==> config.mk <==
export PLATFORM = ihp-sg13g2
export DESIGN_NAME = ram_arbiter_ctrl
export DESIGN_NICKNAME = d
export VERILOG_FILES = /design/src/rtl/ram_arbiter_ctrl_pkg.sv /design/src/rtl/ram_arbiter_ctrl_rr_arbiter.sv /design/src/rtl/ram_arbiter_ctrl.sv
export SDC_FILE = /design/constraint.sdc
export NUM_CORES = 1
export LEC_CHECK = 0
export ABC_CLOCK_PERIOD_IN_PS = 2700
export CORE_MARGIN = 30
export CORE_UTILIZATION = 43
export CTS_CLUSTER_DIAMETER = 40
export DETAILED_ROUTE_END_ITERATION = 8
export DONT_BUFFER_PORTS = 1
export HOLD_SLACK_MARGIN = 0.03
export PLACE_DENSITY_LB_ADDON = 0.15
export SYNTH_ARGS = -nofsm -noshare
export SYNTH_HDL_FRONTEND = slang
export SYNTH_HIERARCHICAL = 1
export SYNTH_SLANG_ARGS = --single-unit
export TNS_END_PERCENT = 5
==> constraint.sdc <==
create_clock -name main_clk -period 2.7 [get_ports main_clk]
set_input_delay 0.54 -clock main_clk [delete_from_list [all_inputs] [get_ports main_clk]]
set_output_delay 0.54 -clock main_clk [all_outputs]
set_load 0.01 [all_outputs]
==> src/rtl/ram_arbiter_ctrl_pkg.sv <==
// Shared encodings and helpers for the byte-wide RAM arbiter/sequencer.
// No logic of its own; imported by the top and the round-robin sub-module.
// Sizes map to a last byte index so the sequencer only counts 0..N-1.
package ram_arbiter_ctrl_pkg;

    localparam int RAM_ADDR_W = 9;

    localparam logic [1:0] ST_IDLE = 2'd0;
    localparam logic [1:0] ST_XFER = 2'd1;
    localparam logic [1:0] ST_DONE = 2'd2;

    localparam logic [1:0] SZ_BYTE = 2'b00;
    localparam logic [1:0] SZ_HALF = 2'b01;
    localparam logic [1:0] SZ_WORD = 2'b10;

    typedef struct packed {
        logic [RAM_ADDR_W-1:0] addr;
        logic [1:0]            size;
        logic                  rw;
        logic [31:0]           wdata;
    } req_t;

    // Index of the final byte in a transfer (N-1).
    function automatic logic [1:0] last_idx(input logic [1:0] size);
        case (size)
            SZ_BYTE: return 2'd0;
            SZ_HALF: return 2'd1;
            default: return 2'd3;
        endcase
    endfunction

    function automatic logic is_legal(input logic [1:0] size, input logic [RAM_ADDR_W-1:0] addr);
        case (size)
            SZ_BYTE: return 1'b1;
            SZ_HALF: return !addr[0];
            SZ_WORD: return addr[1:0] == 2'b00;
            default: return 1'b0;
        endcase
    endfunction

endpackage

==> src/rtl/ram_arbiter_ctrl_rr_arbiter.sv <==
// Two-way round-robin grant between fetch and datapath with a last-served register.
// Zero latency: grant is combinational from requests while enabled.
// No backpressure; requesters hold their request until serviced.
module ram_arbiter_ctrl_rr_arbiter (
    input  logic main_clk,
    input  logic reset,
    input  logic en,
    input  logic if_req,
    input  logic dp_req,
    output logic gnt_if,
    output logic gnt_dp
);

    // Resets to "fetch served last" so the datapath wins the first contention.
    logic last_dp;

    always_comb begin
        gnt_if = 1'b0;
        gnt_dp = 1'b0;
        if (en) begin
            if (if_req && dp_req) begin
                gnt_dp = !last_dp;
                gnt_if = last_dp;
            end else begin
                gnt_dp = dp_req;
                gnt_if = if_req;
            end
        end
    end

    always_ff @(posedge main_clk or posedge reset) begin
        if (reset) begin
            last_dp <= 1'b0;
        end else if (gnt_dp) begin
            last_dp <= 1'b1;
        end else if (gnt_if) begin
            last_dp <= 1'b0;
        end
    end

endmodule

==> src/rtl/ram_arbiter_ctrl.sv <==
// Shares a byte-wide 512-byte RAM between fetch and datapath, big-endian sequencing.
// Latency: done N+1 cycles after grant (N = 1/2/4 bytes); rejected requests finish in 1.
// Backpressure: requesters hold req until their done pulse; requests seen only in IDLE.
module ram_arbiter_ctrl
    import ram_arbiter_ctrl_pkg::*;
(
    input  logic                  main_clk,
    input  logic                  reset,
    input  logic                  if_req,
    input  logic [RAM_ADDR_W-1:0] if_addr,
    input  logic                  dp_req,
    input  logic                  dp_rw,
    input  logic [1:0]            dp_size,
    input  logic [RAM_ADDR_W-1:0] dp_addr,
    input  logic [31:0]           dp_wdata,
    output logic                  if_done,
    output logic                  dp_done,
    output logic [31:0]           rdata,
    output logic                  align_err,
    output logic                  busy,
    output logic [RAM_ADDR_W-1:0] mem_addr,
    output logic                  mem_we,
    output logic [7:0]            mem_wdata,
    input  logic [7:0]            mem_rdata
);

    logic [1:0] state;
    logic [1:0] k;
    req_t       cur;
    logic       cur_if;
    logic       cur_err;

    logic       gnt_if;
    logic       gnt_dp;
    req_t       sel;
    logic       sel_legal;
    logic       xfer;
    logic [1:0] wr_idx;

    ram_arbiter_ctrl_rr_arbiter u_rr_arbiter (
        .main_clk (main_clk),
        .reset    (reset),
        .en       (state == ST_IDLE),
        .if_req   (if_req),
        .dp_req   (dp_req),
        .gnt_if   (gnt_if),
        .gnt_dp   (gnt_dp)
    );

    // Fetch is presented as a word read so legality and sequencing are shared.
    always_comb begin
        sel.addr  = dp_addr;
        sel.size  = dp_size;
        sel.rw    = dp_rw;
        sel.wdata = dp_wdata;
        if (gnt_if) begin
            sel.addr  = if_addr;
            sel.size  = SZ_WORD;
            sel.rw    = 1'b1;
            sel.wdata = 32'd0;
        end
        sel_legal = is_legal(sel.size, sel.addr);
    end

    always_ff @(posedge main_clk or posedge reset) begin
        if (reset) begin
            state   <= ST_IDLE;
            k       <= 2'd0;
            rdata   <= 32'd0;
            cur     <= '0;
            cur_if  <= 1'b0;
            cur_err <= 1'b0;
        end else begin
            case (state)
                ST_IDLE: begin
                    if (gnt_if || gnt_dp) begin
                        cur     <= sel;
                        cur_if  <= gnt_if;
                        cur_err <= !sel_legal;
                        k       <= 2'd0;
                        state   <= sel_legal ? ST_XFER : ST_DONE;
                    end
                end
                ST_XFER: begin
                    // First byte clears the field so narrower reads zero-extend.
                    if (cur.rw) begin
                        rdata <= {(k == 2'd0) ? 24'd0 : rdata[23:0], mem_rdata};
                    end
                    if (k == last_idx(cur.size)) begin
                        state <= ST_DONE;
                    end else begin
                        k <= k + 2'd1;
                    end
                end
                ST_DONE: begin
                    k     <= 2'd0;
                    state <= ST_IDLE;
                end
                default: state <= ST_IDLE;
            endcase
        end
    end

    // Memory strobes decode straight from state so a reset drops them at once.
    assign xfer      = (state == ST_XFER);
    assign wr_idx    = last_idx(cur.size) - k;
    assign mem_we    = xfer && !cur.rw;
    assign mem_addr  = xfer ? cur.addr + {{(RAM_ADDR_W-2){1'b0}}, k} : '0;
    assign mem_wdata = mem_we ? cur.wdata[{wr_idx, 3'b000} +: 8] : 8'd0;

    assign if_done   = (state == ST_DONE) && cur_if;
    assign dp_done   = (state == ST_DONE) && !cur_if;
    assign align_err = (state == ST_DONE) && cur_err;
    assign busy      = (state != ST_IDLE);

endmodule

## After elaboration in Yosys (flattened, before gate mapping)

Cells that the tools add are included.

- Register bits after elaboration: 83
- Input port bits: 65
- Logic and storage cells: 66

- Mux-type cells: 20
- Equal/unequal tests: 9
- Shift operators: 1
- Reductions and logical operators: 23
- Add/sub/neg operators: 3

Operators with widths:

| operator | number |
|---|---|
| two-way mux 44 bit | 1 |
| variable part select 32 x 6 -> 8 bit | 1 |
| two-way mux 24 bit | 1 |
| two-way mux 2 bit | 6 |
| zero test 2 bit | 5 |
| adder 9 x 2 -> 9 bit | 1 |
| two-way mux 9 bit | 1 |
| two-way mux 8 bit | 1 |
| one-hot mux 2 bit (2 select lines) | 2 |
| equality test 2 x 1 -> 1 bit, second input constant | 3 |
| two-way mux 1 bit | 6 |
| one-hot mux 2 bit (3 select lines) | 1 |
| AND reduction 2 bit | 3 |
| logical AND 1 bit | 5 |
| zero test 1 bit | 5 |
| equality test 2 bit, second input constant | 2 |
| != test 2 bit, second input constant | 2 |
| nonzero test 2 bit | 2 |
| one-hot mux 1 bit (3 select lines) | 1 |
| AND reduction 3 bit | 1 |
| nonzero test 3 bit | 1 |
| adder 2 x 1 -> 2 bit, second input constant | 1 |
| equality test 2 bit | 1 |
| != test 2 x 1 -> 1 bit, second input constant | 1 |
| 2 further kinds | 2 |

## Longest topological paths before layout

Gate-level depths: netlist of run 1.

- Word-level depth: 9
- Mapped depth: 11

## By module

Netlist of run 1, hierarchy kept.

Modules (own cells, without submodules):

| module | times used | sequential area each (µm²) | area each (µm²) | cells each |
|---|---|---|---|---|
| ram_arbiter_ctrl | 1 | 4017.1 | 8387.3 | 542 |
| ram_arbiter_ctrl_rr_arbiter | 1 | 49.0 | 116.1 | 9 |

## Worst setup path before layout of run 1

OpenSTA, ideal clock, no wires.

- Path kind: input port to flip-flop
- From: input if_req
- To: register state[0]
- Stages: 9
- Slack: 1.249 ns
- Data arrival time: 1.334 ns
- Buffers on the path: 3
- Cell sequence: and2_1 -> and2_1 -> buf_4 -> nor2_1 -> nand2b_1 -> buf_2 -> buf_2 -> nor3_1 -> a21o_1

- Word-level cells in the longest chain between the ends: 9

Ends and longest elaborated chain:

| what | RTL line | RTL |
|---|---|---|
| start: declaration | ram_arbiter_ctrl.sv:9 | `input logic if_req,` |
| logical AND 1 bit | ram_arbiter_ctrl_rr_arbiter.sv:21 | `if (if_req && dp_req) begin` |
| two-way mux 1 bit * | ram_arbiter_ctrl_rr_arbiter.sv:21 |  |
| two-way mux 1 bit * | ram_arbiter_ctrl_rr_arbiter.sv:20 | `if (en) begin` |
| named net gnt_if | ram_arbiter_ctrl.sv:33 | `logic gnt_if;` |
| two-way mux 44 bit | ram_arbiter_ctrl.sv:56 | `if (gnt_if) begin` |
| equality test 2 bit (tied with other cells) | ram_arbiter_ctrl_pkg.sv:33 | `case (size)` |
| one-hot mux 1 bit (3 select lines) | ram_arbiter_ctrl_pkg.sv:33 |  |
| two-way mux 2 bit | ram_arbiter_ctrl.sv:81 | `state <= sel_legal ? ST_XFER : ST_DONE;` |
| two-way mux 2 bit | ram_arbiter_ctrl.sv:76 | `if (gnt_if \|\| gnt_dp) begin` |
| one-hot mux 2 bit (2 select lines) | ram_arbiter_ctrl.sv:74 | `case (state)` |
| end signal: assignment | ram_arbiter_ctrl.sv:81 |  |
| end: declaration | ram_arbiter_ctrl.sv:27 | `logic [1:0] state;` |

The timed path passes the listed nets; every way through them passes the cells marked *. The select of a mux whose other input is x is not followed.
A chain may end at the register's enable or synchronous reset.

## Worst setup path in the final report of run 1

- From: register k[0]
- To: output mem_wdata[2]

- Word-level cells in the longest chain between the ends: 3

Ends and longest elaborated chain:

| what | RTL line | RTL |
|---|---|---|
| start: declaration | ram_arbiter_ctrl.sv:28 | `logic [1:0] k;` |
| start signal: assignment | ram_arbiter_ctrl.sv:92 | `k <= k + 2'd1;` |
| subtractor 2 bit | ram_arbiter_ctrl.sv:106 | `assign wr_idx = last_idx(cur.size) - k;` |
| variable part select 32 x 6 -> 8 bit | ram_arbiter_ctrl.sv:109 | `assign mem_wdata = mem_we ? cur.wdata[{wr_idx, 3'b000} +: 8] : 8'd0;` |
| two-way mux 8 bit | ram_arbiter_ctrl.sv:109 |  |
| end: declaration | ram_arbiter_ctrl.sv:23 | `output logic [7:0] mem_wdata,` |

Every way passes these cells.

==> results of run 1 <==
## critical path, stage by stage, from the launching register on
cell,delay [ns]
dfrbpq_1,0.26
buf_1,0.18
nand2b_1,0.12
buf_1,0.18
buf_1,0.19
a22oi_1,0.12
nor2_1,0.06
o21ai_1,0.20
## cells in the mapped netlist, types with 3 or more instances
library cell  number
o21ai_1           67
nor2b_1            9
or2_1              3
nor3_1             6
or3_1              3
buf_1             24
a21oi_1           20
a221oi_1          19
buf_8              3
a22oi_1           18
buf_2             16
mux2_1            14
nand2_1           79
and2_1            34
buf_4              3
dfrbpq_1          83
nand2b_1          69
a21o_1            27
xnor2_1            4
inv_1             16
nor2_1            24
## through the flow
stage	instance area, µm²	worst slack (ns)	hold WS (ns)	instances	power, µW
after floorplan	8500	0.531	0.269	551	3980
after global placement	8590	0.859	0.281	577	4360
after detailed placement	8590	0.821	0.292	577	4410
after CTS	9410	0.521	0.300	607	5750
after global routing	9410	0.371	0.307	607	6030
final	9410	0.550	0.298	607	5680
## state kept, by name, summed over array words and instances, names as in the netlist
register	cells
state	2
cur	44
cur_err	1
u_rr_arbiter/last_dp	1
k	2
cur_if	1
rdata	32
## kinds of logic after synthesis
logic type / count (synthesis) / synth area share, %
and+or+nand+nor: 237 / 23.5
xor gates and xnor gates: 4 / 0.683
buffers and inverters: 62 / 6.12
DFF: 83 / 47.8
muxes: 14 / 2.99
AOI/OAI and AO/OA: 151 / 18.9
## per-layer routing
layer	vias up	track usage [%]	part of all wire (%)
Metal1	2034	-	-
Metal2	1778	15.1	48
Metal3	94	11.1	49
Metal4	0	0	3.0
Metal5	-	0	0
## final timing paths
check,startpoint,to
worst max-delay path,k[0],mem_wdata[2]
worst min-delay path,cur_err,cur_err
worst max register to register,state[0],cur[18]
worst min register to register,cur_err,cur_err
max in group asynchronous,reset,rdata[29]
min in group asynchronous,reset,u_rr_arbiter/last_dp
## cell type report
| cell class | count | area (µm²) | share of cell area [%] |
|---|---|---|---|
| clock buffers | 17 | 749 | 7.96 |
| clock inverters | 13 | 70.8 | 0.752 |
| inverters | 16 | 87.1 | 0.925 |
| multi-input cells | 406 | 3920 | 41.6 |
| flip-flops and latches | 83 | 4070 | 43.2 |
| repair buffers | 72 | 524 | 5.57 |
## power by group
part | total, µW | internal, µW | switching, µW
Combinational | 1540 | 665 | 878
Clock | 1310 | 900 | 405
Sequential | 2830 | 2460 | 379
Total | 5680 | 4020 | 1660
==> flow_summary.toml, run 1 <==
[floorplanning]
start_util_pct = 43.4
die-area_um2 = 40300
core_area_um2 = 19600
io_pins = 119
num_tap_cells = 0
rows = 37
die_w_um = 201
die_h_um = 201

[setup_path]
r2r_cells = 10
crit_fanout = 8
cp.required_ns = 2.16
cp.arrival_ns = 1.61
r2r_setup_slack_ns = 0.93
critical_path_class = "reg2out"
endpoint_kind = "primary output"
worstSetupStartpointType = "register"

[synthesis]
synth_nets = 616
netlist.area_leader.share_pct = 47.8
yosys_register_bits = 83
synth_cells = 551
syn_area_um2 = 8500
yosysWarnings = 4
ys_types = 28
synth.avg_cell_area_um2 = 15.4
synthTopCellsByArea = "dfrbpq_1, nand2b_1, o21ai_1, nand2_1, a21o_1"
synth_ff_type = "dfrbpq_1"
yosysSeqAreaShare_pct = 47.8
yosysTopAreaCell = "dfrbpq_1"

[sta]
fmax_ghz = 0.465
hold_viol_final = 0
rsz0062_at_grt = "false"
setup_viol = 0
period_needed_ns = 2.15
report.final.slew_viol_count = 0
slew_headroom_pct = 89.0
drv_fanout = 1
clock_skew_ns = 0.00556
tns_ns = 0
worst_pin_slew_ns = 0.275
period_share_pct = 79.6

[route]
wire_per_inst_um = 31.5
finalWirelength_um = 19100
via_per_inst = 6.43
wl_metal3_um = 9370
drtIter0Drc = 163
dr.pass1.iters = 4
vias = 3906
ant_nets = 0
drt-metal2-wl_um = 9200
wl_metal4_um = 570
drc = 0

[layout]
fillCellCount = 1167
area_growth_pct = 10.7
final_common_cell = "dfrbpq_1"
final_core_util_pct = 48.0
nets = 661
diodes = 0
final_cell_mix = "dfrbpq_1, nand2_1, buf_1"
drive_gt1_share_pct = 3.62

[run_status]
status = "finished with violations"
violations = "max-fanout violations"

[global_route]
grt_max_degree = 17
grt_pass1_wl_um = 28700
grtUsageTotal_pct = 6.44
overflow = 0
first_global_vias = 4040
grt_antenna_before_repair = 0

[worst_hold_path]
hold_class = "reg2reg"
hold_depth = 2

[clocking]
postCtsSetupRepairBufs = 0
cts_root_buf = "buf_8"
numCtsBuffers = 17
clk-insertion-delay-late_ns = 0.29
cts.sinks = 83
ctsResizeCount = 0
ctsHoldBuffers = 0
h-tree-depth = 4
cts_buffer_depth = 2
cts_tree = "built"
path_clk_slew_ns = 0.03

[placed_design]
portBuffers = 0
gp_congestion = 0.558
hpwl_um = 15400

[pwr]
powerDensity_nw_per_um2 = 604
ir_worst_vdd_uv = 4400
static-leakage-power_uw = 0.686

[flow_run]
maxCapViolations = 0
No activity file was read; power rests on OpenSTA's default activity.
==> inputs of run 2 (changes only) <==
ABC_AREA = 1   (was not set)
ABC_CLOCK_PERIOD_IN_PS = 2200   (was 2700)
clock period = 2.2 ns   (was 2.7 ns; I/O delays follow)
==> run 2 against run 1 <==
The flow still finishes with violations (max-fanout violations). Hold slack got worse by 0.087 ns. Combinational power barely moved. Critical path depth increased by 2. Core utilization fell by 0.22 points. Clock power down 26%. Flip-flop and latch count unchanged.
==> flow_summary.toml, run 2 <==
[run_status]
status = "finished with violations"
violations = "max-fanout violations"

[pwr]
power_frac_comb_pct = 27.2
power_frac_seq_pct = 55.6
intPower_uw = 3980
p_sw_share_pct = 29.7
powerDensity_nw_per_um2 = 713
ir_worst_vdd_uv = 6340
power_switching_uw = 1680
clock_power_share_pct = 17.1
static-leakage-power_uw = 0.570

[sta]
layout_setup_ws_ns = 0.177
report.final.slew_viol_count = 0
setup_viol = 0
hold_ws_ns = 0.211
period_share_pct = 92.0
period_needed_ns = 2.02
slew_headroom_pct = 90.1
clock_skew_ns = 0.00566
tns_ns = 0
hold_viol_final = 0
drv_fanout = 1
fmax_ghz = 0.494
worst_pin_slew_ns = 0.247
rsz0062_at_grt = "false"

[worst_hold_path]
hp-start = "mem_rdata[0]"
holdPathEnd = "rdata[0]"
hold_class = "in2reg"
hold_depth = 2

[placed_design]
portBuffers = 0
gp_congestion = 0.545
hpwl_um = 13100
dp_slack_ns = 0.364

[floorplanning]
num_tap_cells = 0
die_h_um = 190
die-area_um2 = 35900
rows = 34
die_w_um = 190
core_area_um2 = 16600
io_pins = 119
start_util_pct = 43.5

[clocking]
ctsHoldBuffers = 0
cts.sinks = 83
cts_root_buf = "buf_4"
cts_buffer_depth = 2
h-tree-depth = 4
clk-insertion-delay-late_ns = 0.33
numCtsBuffers = 17
path_clk_slew_ns = 0.03
cts_tree = "built"

[flow_run]
maxCapViolations = 0

[synthesis]
synthTopCellsByCount = "o21ai_1, dfrbpq_1, inv_1"
yosysWarnings = 4
netlist.area_leader.share_pct = 56.4
yosysMostFrequentCell = "o21ai_1"
synth.avg_cell_area_um2 = 15.4
synth_cells = 467
synthTopCellsByArea = "dfrbpq_1, o21ai_1, nand3_1, nand2_1, inv_1"
yosys_register_bits = 83
yosysTopAreaCell = "dfrbpq_1"
yosysSeqAreaShare_pct = 56.4
syn_area_um2 = 7210
synth_ff_type = "dfrbpq_1"
synth_nets = 532
ys_types = 22

[route]
ant_nets = 0
drc = 0
vias = 3190
drtIter0Drc = 144
via_per_inst = 6.01
dr.pass1.iters = 4
finalWirelength_um = 16000
wire_per_inst_um = 30.2

[layout]
layout_top_registers = "cur x44, rdata x32"
drive_gt1_share_pct = 6.21
top_register = "cur"
nets = 585
final_cell_mix = "o21ai_1, inv_1, dfrbpq_1"
diodes = 0
final_common_cell = "o21ai_1"
area_growth_pct = 9.98
largest_reg_flops = 44

[setup_path]
endpoint_kind = "primary output"
crit_start = "k[0]"
r2r-end = "cur[3]"
cp.required_ns = 1.76
cp.arrival_ns = 1.58
r2r_setup_slack_ns = 0.36
crit_fanout = 8
critical_path_class = "reg2out"
r2r_cells = 11
regToRegStartpoint = "state[1]"
worstSetupStartpointType = "register"

[global_route]
grt_max_degree = 17
first_global_vias = 3299
grtUsageTotal_pct = 5.99
grt_pass1_wl_um = 23900
grt_antenna_before_repair = 0
overflow = 0
run 2: routing by layer:
| layer | wire length, µm | vias up | GRT usage (%) |
|---|---|---|---|
| Metal1 | - | 1724 | - |
| Metal2 | 8590 | 1425 | 14.8 |
| Metal4 | 243 | 0 | 0 |
| Metal5 | 0 | - | 0 |
| Metal3 | 7190 | 41 | 9.67 |
run 2: how the worst max path moves through the flow:
stage | endpoint | slack (ns) | depth (start not counted)
2_1_floorplan | cur[0] | 0.13 | 1
3_3_place_gp | mem_wdata[0] | 0.44 | 5
3_5_place_dp | cur[8] | 0.36 | 11
4_1_cts | mem_wdata[3] | 0.07 | 5
5_1_grt | mem_wdata[3] | 0.01 | 9
6_report | mem_wdata[3] | 0.18 | 9
run 2: critical path: stages (launching register included):
cell and delay (ns):
dfrbpq_1 0.24, inv_1 0.10, o21ai_1 0.07, nand2_2 0.06, inv_1 0.10, buf_1 0.14
buf_1 0.18, a21oi_1 0.10, o21ai_1 0.09, a21oi_1 0.18
run 2: logic make-up (layout without fill, tap and decap cells):
logic type,count (synthesis),after routing,share of synthesized area [%]
DFF,83,83,56.4
buffers and inverters,95,159,8.10
xor gates and xnor gates,1,1,0.201
AOI/OAI and AO/OA,127,127,16.0
and+or+nand+nor,157,157,18.3
muxes,4,4,1.01
run 2: layout make-up:
type,count,area [µm²]
Sequential cell,83,4070
Multi-Input combinational cell,289,2560
Clock inverter,13,70.8
Clock buffer,17,392
Fill cell,1017,8660
Inverter,72,397
Timing Repair Buffer,57,445
run 2: timing repair:
| action | 4_1_cts | 5_1_grt |
|---|---|---|
| setup buffers | 0 | 4 |
| gates resized for setup | 0 | 0 |
| endpoints found under the setup margin | 0 | 7 |
run 2: power by group through the flow:
stage / registers (µW) / logic (µW) / clock network [µW]
floorplan: 3090 / 1120 / 0
global placement: 3170 / 1500 / 0
detailed placement: 3180 / 1530 / 0
CTS: 3160 / 1540 / 994
global route: 3200 / 1760 / 1050
finish: 3150 / 1540 / 970
run 2: metrics by stage:
step | power, µW | cells | cell area [µm²] | util (%)
2_1_floorplan | 4220 | 467 | 7210 | -
3_3_place_gp | 4670 | 497 | 7440 | 44.8
5_1_grt | 6010 | 531 | 7930 | 47.8
4_1_cts | 5690 | 527 | 7900 | 47.6
6_report | 5660 | 531 | 7930 | 47.8
3_5_place_dp | 4710 | 497 | 7440 | 44.8
==> inputs of run 3 (changes only) <==
CORE_MARGIN = 20   (was 30)
MAX_ROUTING_LAYER = Metal4   (was not set)
==> run 3 against run 2 <==
The flow still finishes with violations (max-fanout violations). Global-route usage grew 4.0 points. First-iteration DRC count fell by 7.6%. Die area decreased by 20%. Clock power grew 0.5%. Core utilization up 1.1 points. Critical path depth unchanged. Flip-flop and latch count did not move. Register-to-register slack barely moved. Setup slack improved by 0.0066 ns. Sequential share of layout area grew 0.32 points. Total power decreased by 0.77%. Largest cell class unchanged.
==> flow_summary.toml, run 3 (same netlist as run 2, synthesis figures left out) <==
[run_status]
status = "finished with violations"
violations = "max-fanout violations"

[sta]
worst_pin_slew_ns = 0.259
hold_viol_final = 0
period_share_pct = 91.7
setup_viol = 0
period_needed_ns = 2.02
drv_fanout = 1
fmax_ghz = 0.496
slew_headroom_pct = 89.7
report.final.slew_viol_count = 0
hold_ws_ns = 0.203
tns_ns = 0
rsz0062_at_grt = "false"
clock_skew_ns = 0.00963

[floorplanning]
die-area_um2 = 28700
num_tap_cells = 0
rows = 33
io_pins = 119
start_util_pct = 44.8
die_w_um = 170
die_h_um = 170
core_area_um2 = 16100

[clocking]
cts_buffer_depth = 2
cts_root_buf = "buf_4"
clk-insertion-delay-late_ns = 0.34
cts_tree = "built"
cts.sinks = 83
numCtsBuffers = 17
h-tree-depth = 4
path_clk_slew_ns = 0.04

[layout]
final_cell_mix = "o21ai_1, inv_1, dfrbpq_1"
layout_top_registers = "cur x44, rdata x32"
nets = 582
final_common_cell = "o21ai_1"
final_area_um2 = 7890
largest_reg_flops = 44
diodes = 0
area_growth_pct = 9.31
drive_gt1_share_pct = 5.49
layout.cells.non_filler = 528
top_register = "cur"
fillCellCount = 974

[pwr]
static-leakage-power_uw = 0.543
power_uw = 5620
ir_worst_vdd_uv = 8900
powerDensity_nw_per_um2 = 712

[route]
wl_metal4_um = 116
drc = 0
vias = 3178
drtIter0Drc = 133
drt-metal2-wl_um = 7750
finalWirelength_um = 14900
dr.pass1.iters = 4
wire_per_inst_um = 28.2
ant_nets = 0
wl_metal3_um = 7020
via_per_inst = 6.02

[global_route]
grt_max_degree = 17
grt_pass1_wl_um = 22900
grtUsageTotal_pct = 10.0
first_global_vias = 3367
overflow = 0
grt_antenna_before_repair = 0

[placed_design]
portBuffers = 0
hpwl_um = 11900
place_area_um2 = 7410
dp_cells = 497
gp_congestion = 0.698

[setup_path]
endpoint_kind = "primary output"
cp.required_ns = 1.76
path_buf_inv = 4
cp_slowest_cell = "dfrbpq_1"
path_delay_family = "buffers and inverters"
crit_fanout = 8
cp.arrival_ns = 1.58
slowest_delay_ns = 0.23
critical_path_class = "reg2out"
cp_cell_sequence = "inv_1 > o21ai_1 > nand2_2 > inv_1 > buf_2 > buf_1 > a21oi_1 > o21ai_1 > a21oi_1"
worstSetupStartpointType = "register"

[flow_run]
maxCapViolations = 0

[worst_hold_path]
hold_class = "in2reg"
[run 3: cell types whose count changed in the layout (fill, tap and decap cells not counted), sizes merged]
cell | before | now
buf | 74 | 71
[run 3: repair_timing]
| item | 4_1_cts | 5_1_grt |
|---|---|---|
| resized for setup | 0 | 1 |
| setup endpoints to repair | 0 | 5 |
| setup buffers | 0 | 1 |
| hold buffers | 0 | 0 |
[run 3: layout make-up]
cell class                      instances  area [µm²]  share of cell area (%)
Multi-Input combinational cell        289        2560                    32.5
Clock buffer                           17         392                    4.97
Inverter                               72         397                    5.04
Clock inverter                         13        70.8                   0.897
Sequential cell                        83        4070                    51.6
Timing Repair Buffer                   54         396                    5.02
[run 3: layer usage]
layer,track usage [%],share of wire (%),vias up
Metal5,-,0,-
Metal3,12.0,47,19
Metal4,0,0.78,0
Metal2,17.4,52,1443
Metal1,-,-,1716
[run 3: worst paths after layout]
path                              start              endpoint  slack (ns)  cells past startpoint
setup / recovery                   k[0]          mem_wdata[0]        0.18                      9
hold / removal             mem_rdata[1]              rdata[1]        0.20                      2
setup reg to reg               state[1]               cur[15]        0.35                     11
hold reg to reg                 cur[40]               cur[40]        0.30                      2
max in group asynchronous         reset               cur[11]        1.40                      3
min in group asynchronous         reset  u_rr_arbiter/last_dp        0.24                      1
[run 3: metrics by stage]
step | util, % | setup WS [ns]
2_1_floorplan | - | 0.131
3_3_place_gp | 46.0 | 0.462
3_5_place_dp | 46.0 | 0.398
4_1_cts | 48.9 | 0.0448
5_1_grt | 49.0 | 0.0354
6_report | 49.0 | 0.183
[run 3: power by group]
group / total, µW / switching (µW) / internal [µW]
sequential: 3140 / 253 / 2880
clock: 975 / 408 / 566
combinational: 1510 / 1010 / 501
total: 5620 / 1670 / 3950
[run 3: worst register-to-register path, stage by stage (launching register included)]
cell and delay, ns:
dfrbpq_1 0.22, nor2_1 0.21, nand2_2 0.11, a21oi_1 0.09, inv_1 0.14, nand2b_1 0.10, nand2_2 0.13, inv_1 0.19
buf_2 0.16, buf_1 0.17, buf_1 0.13, o21ai_1 0.08
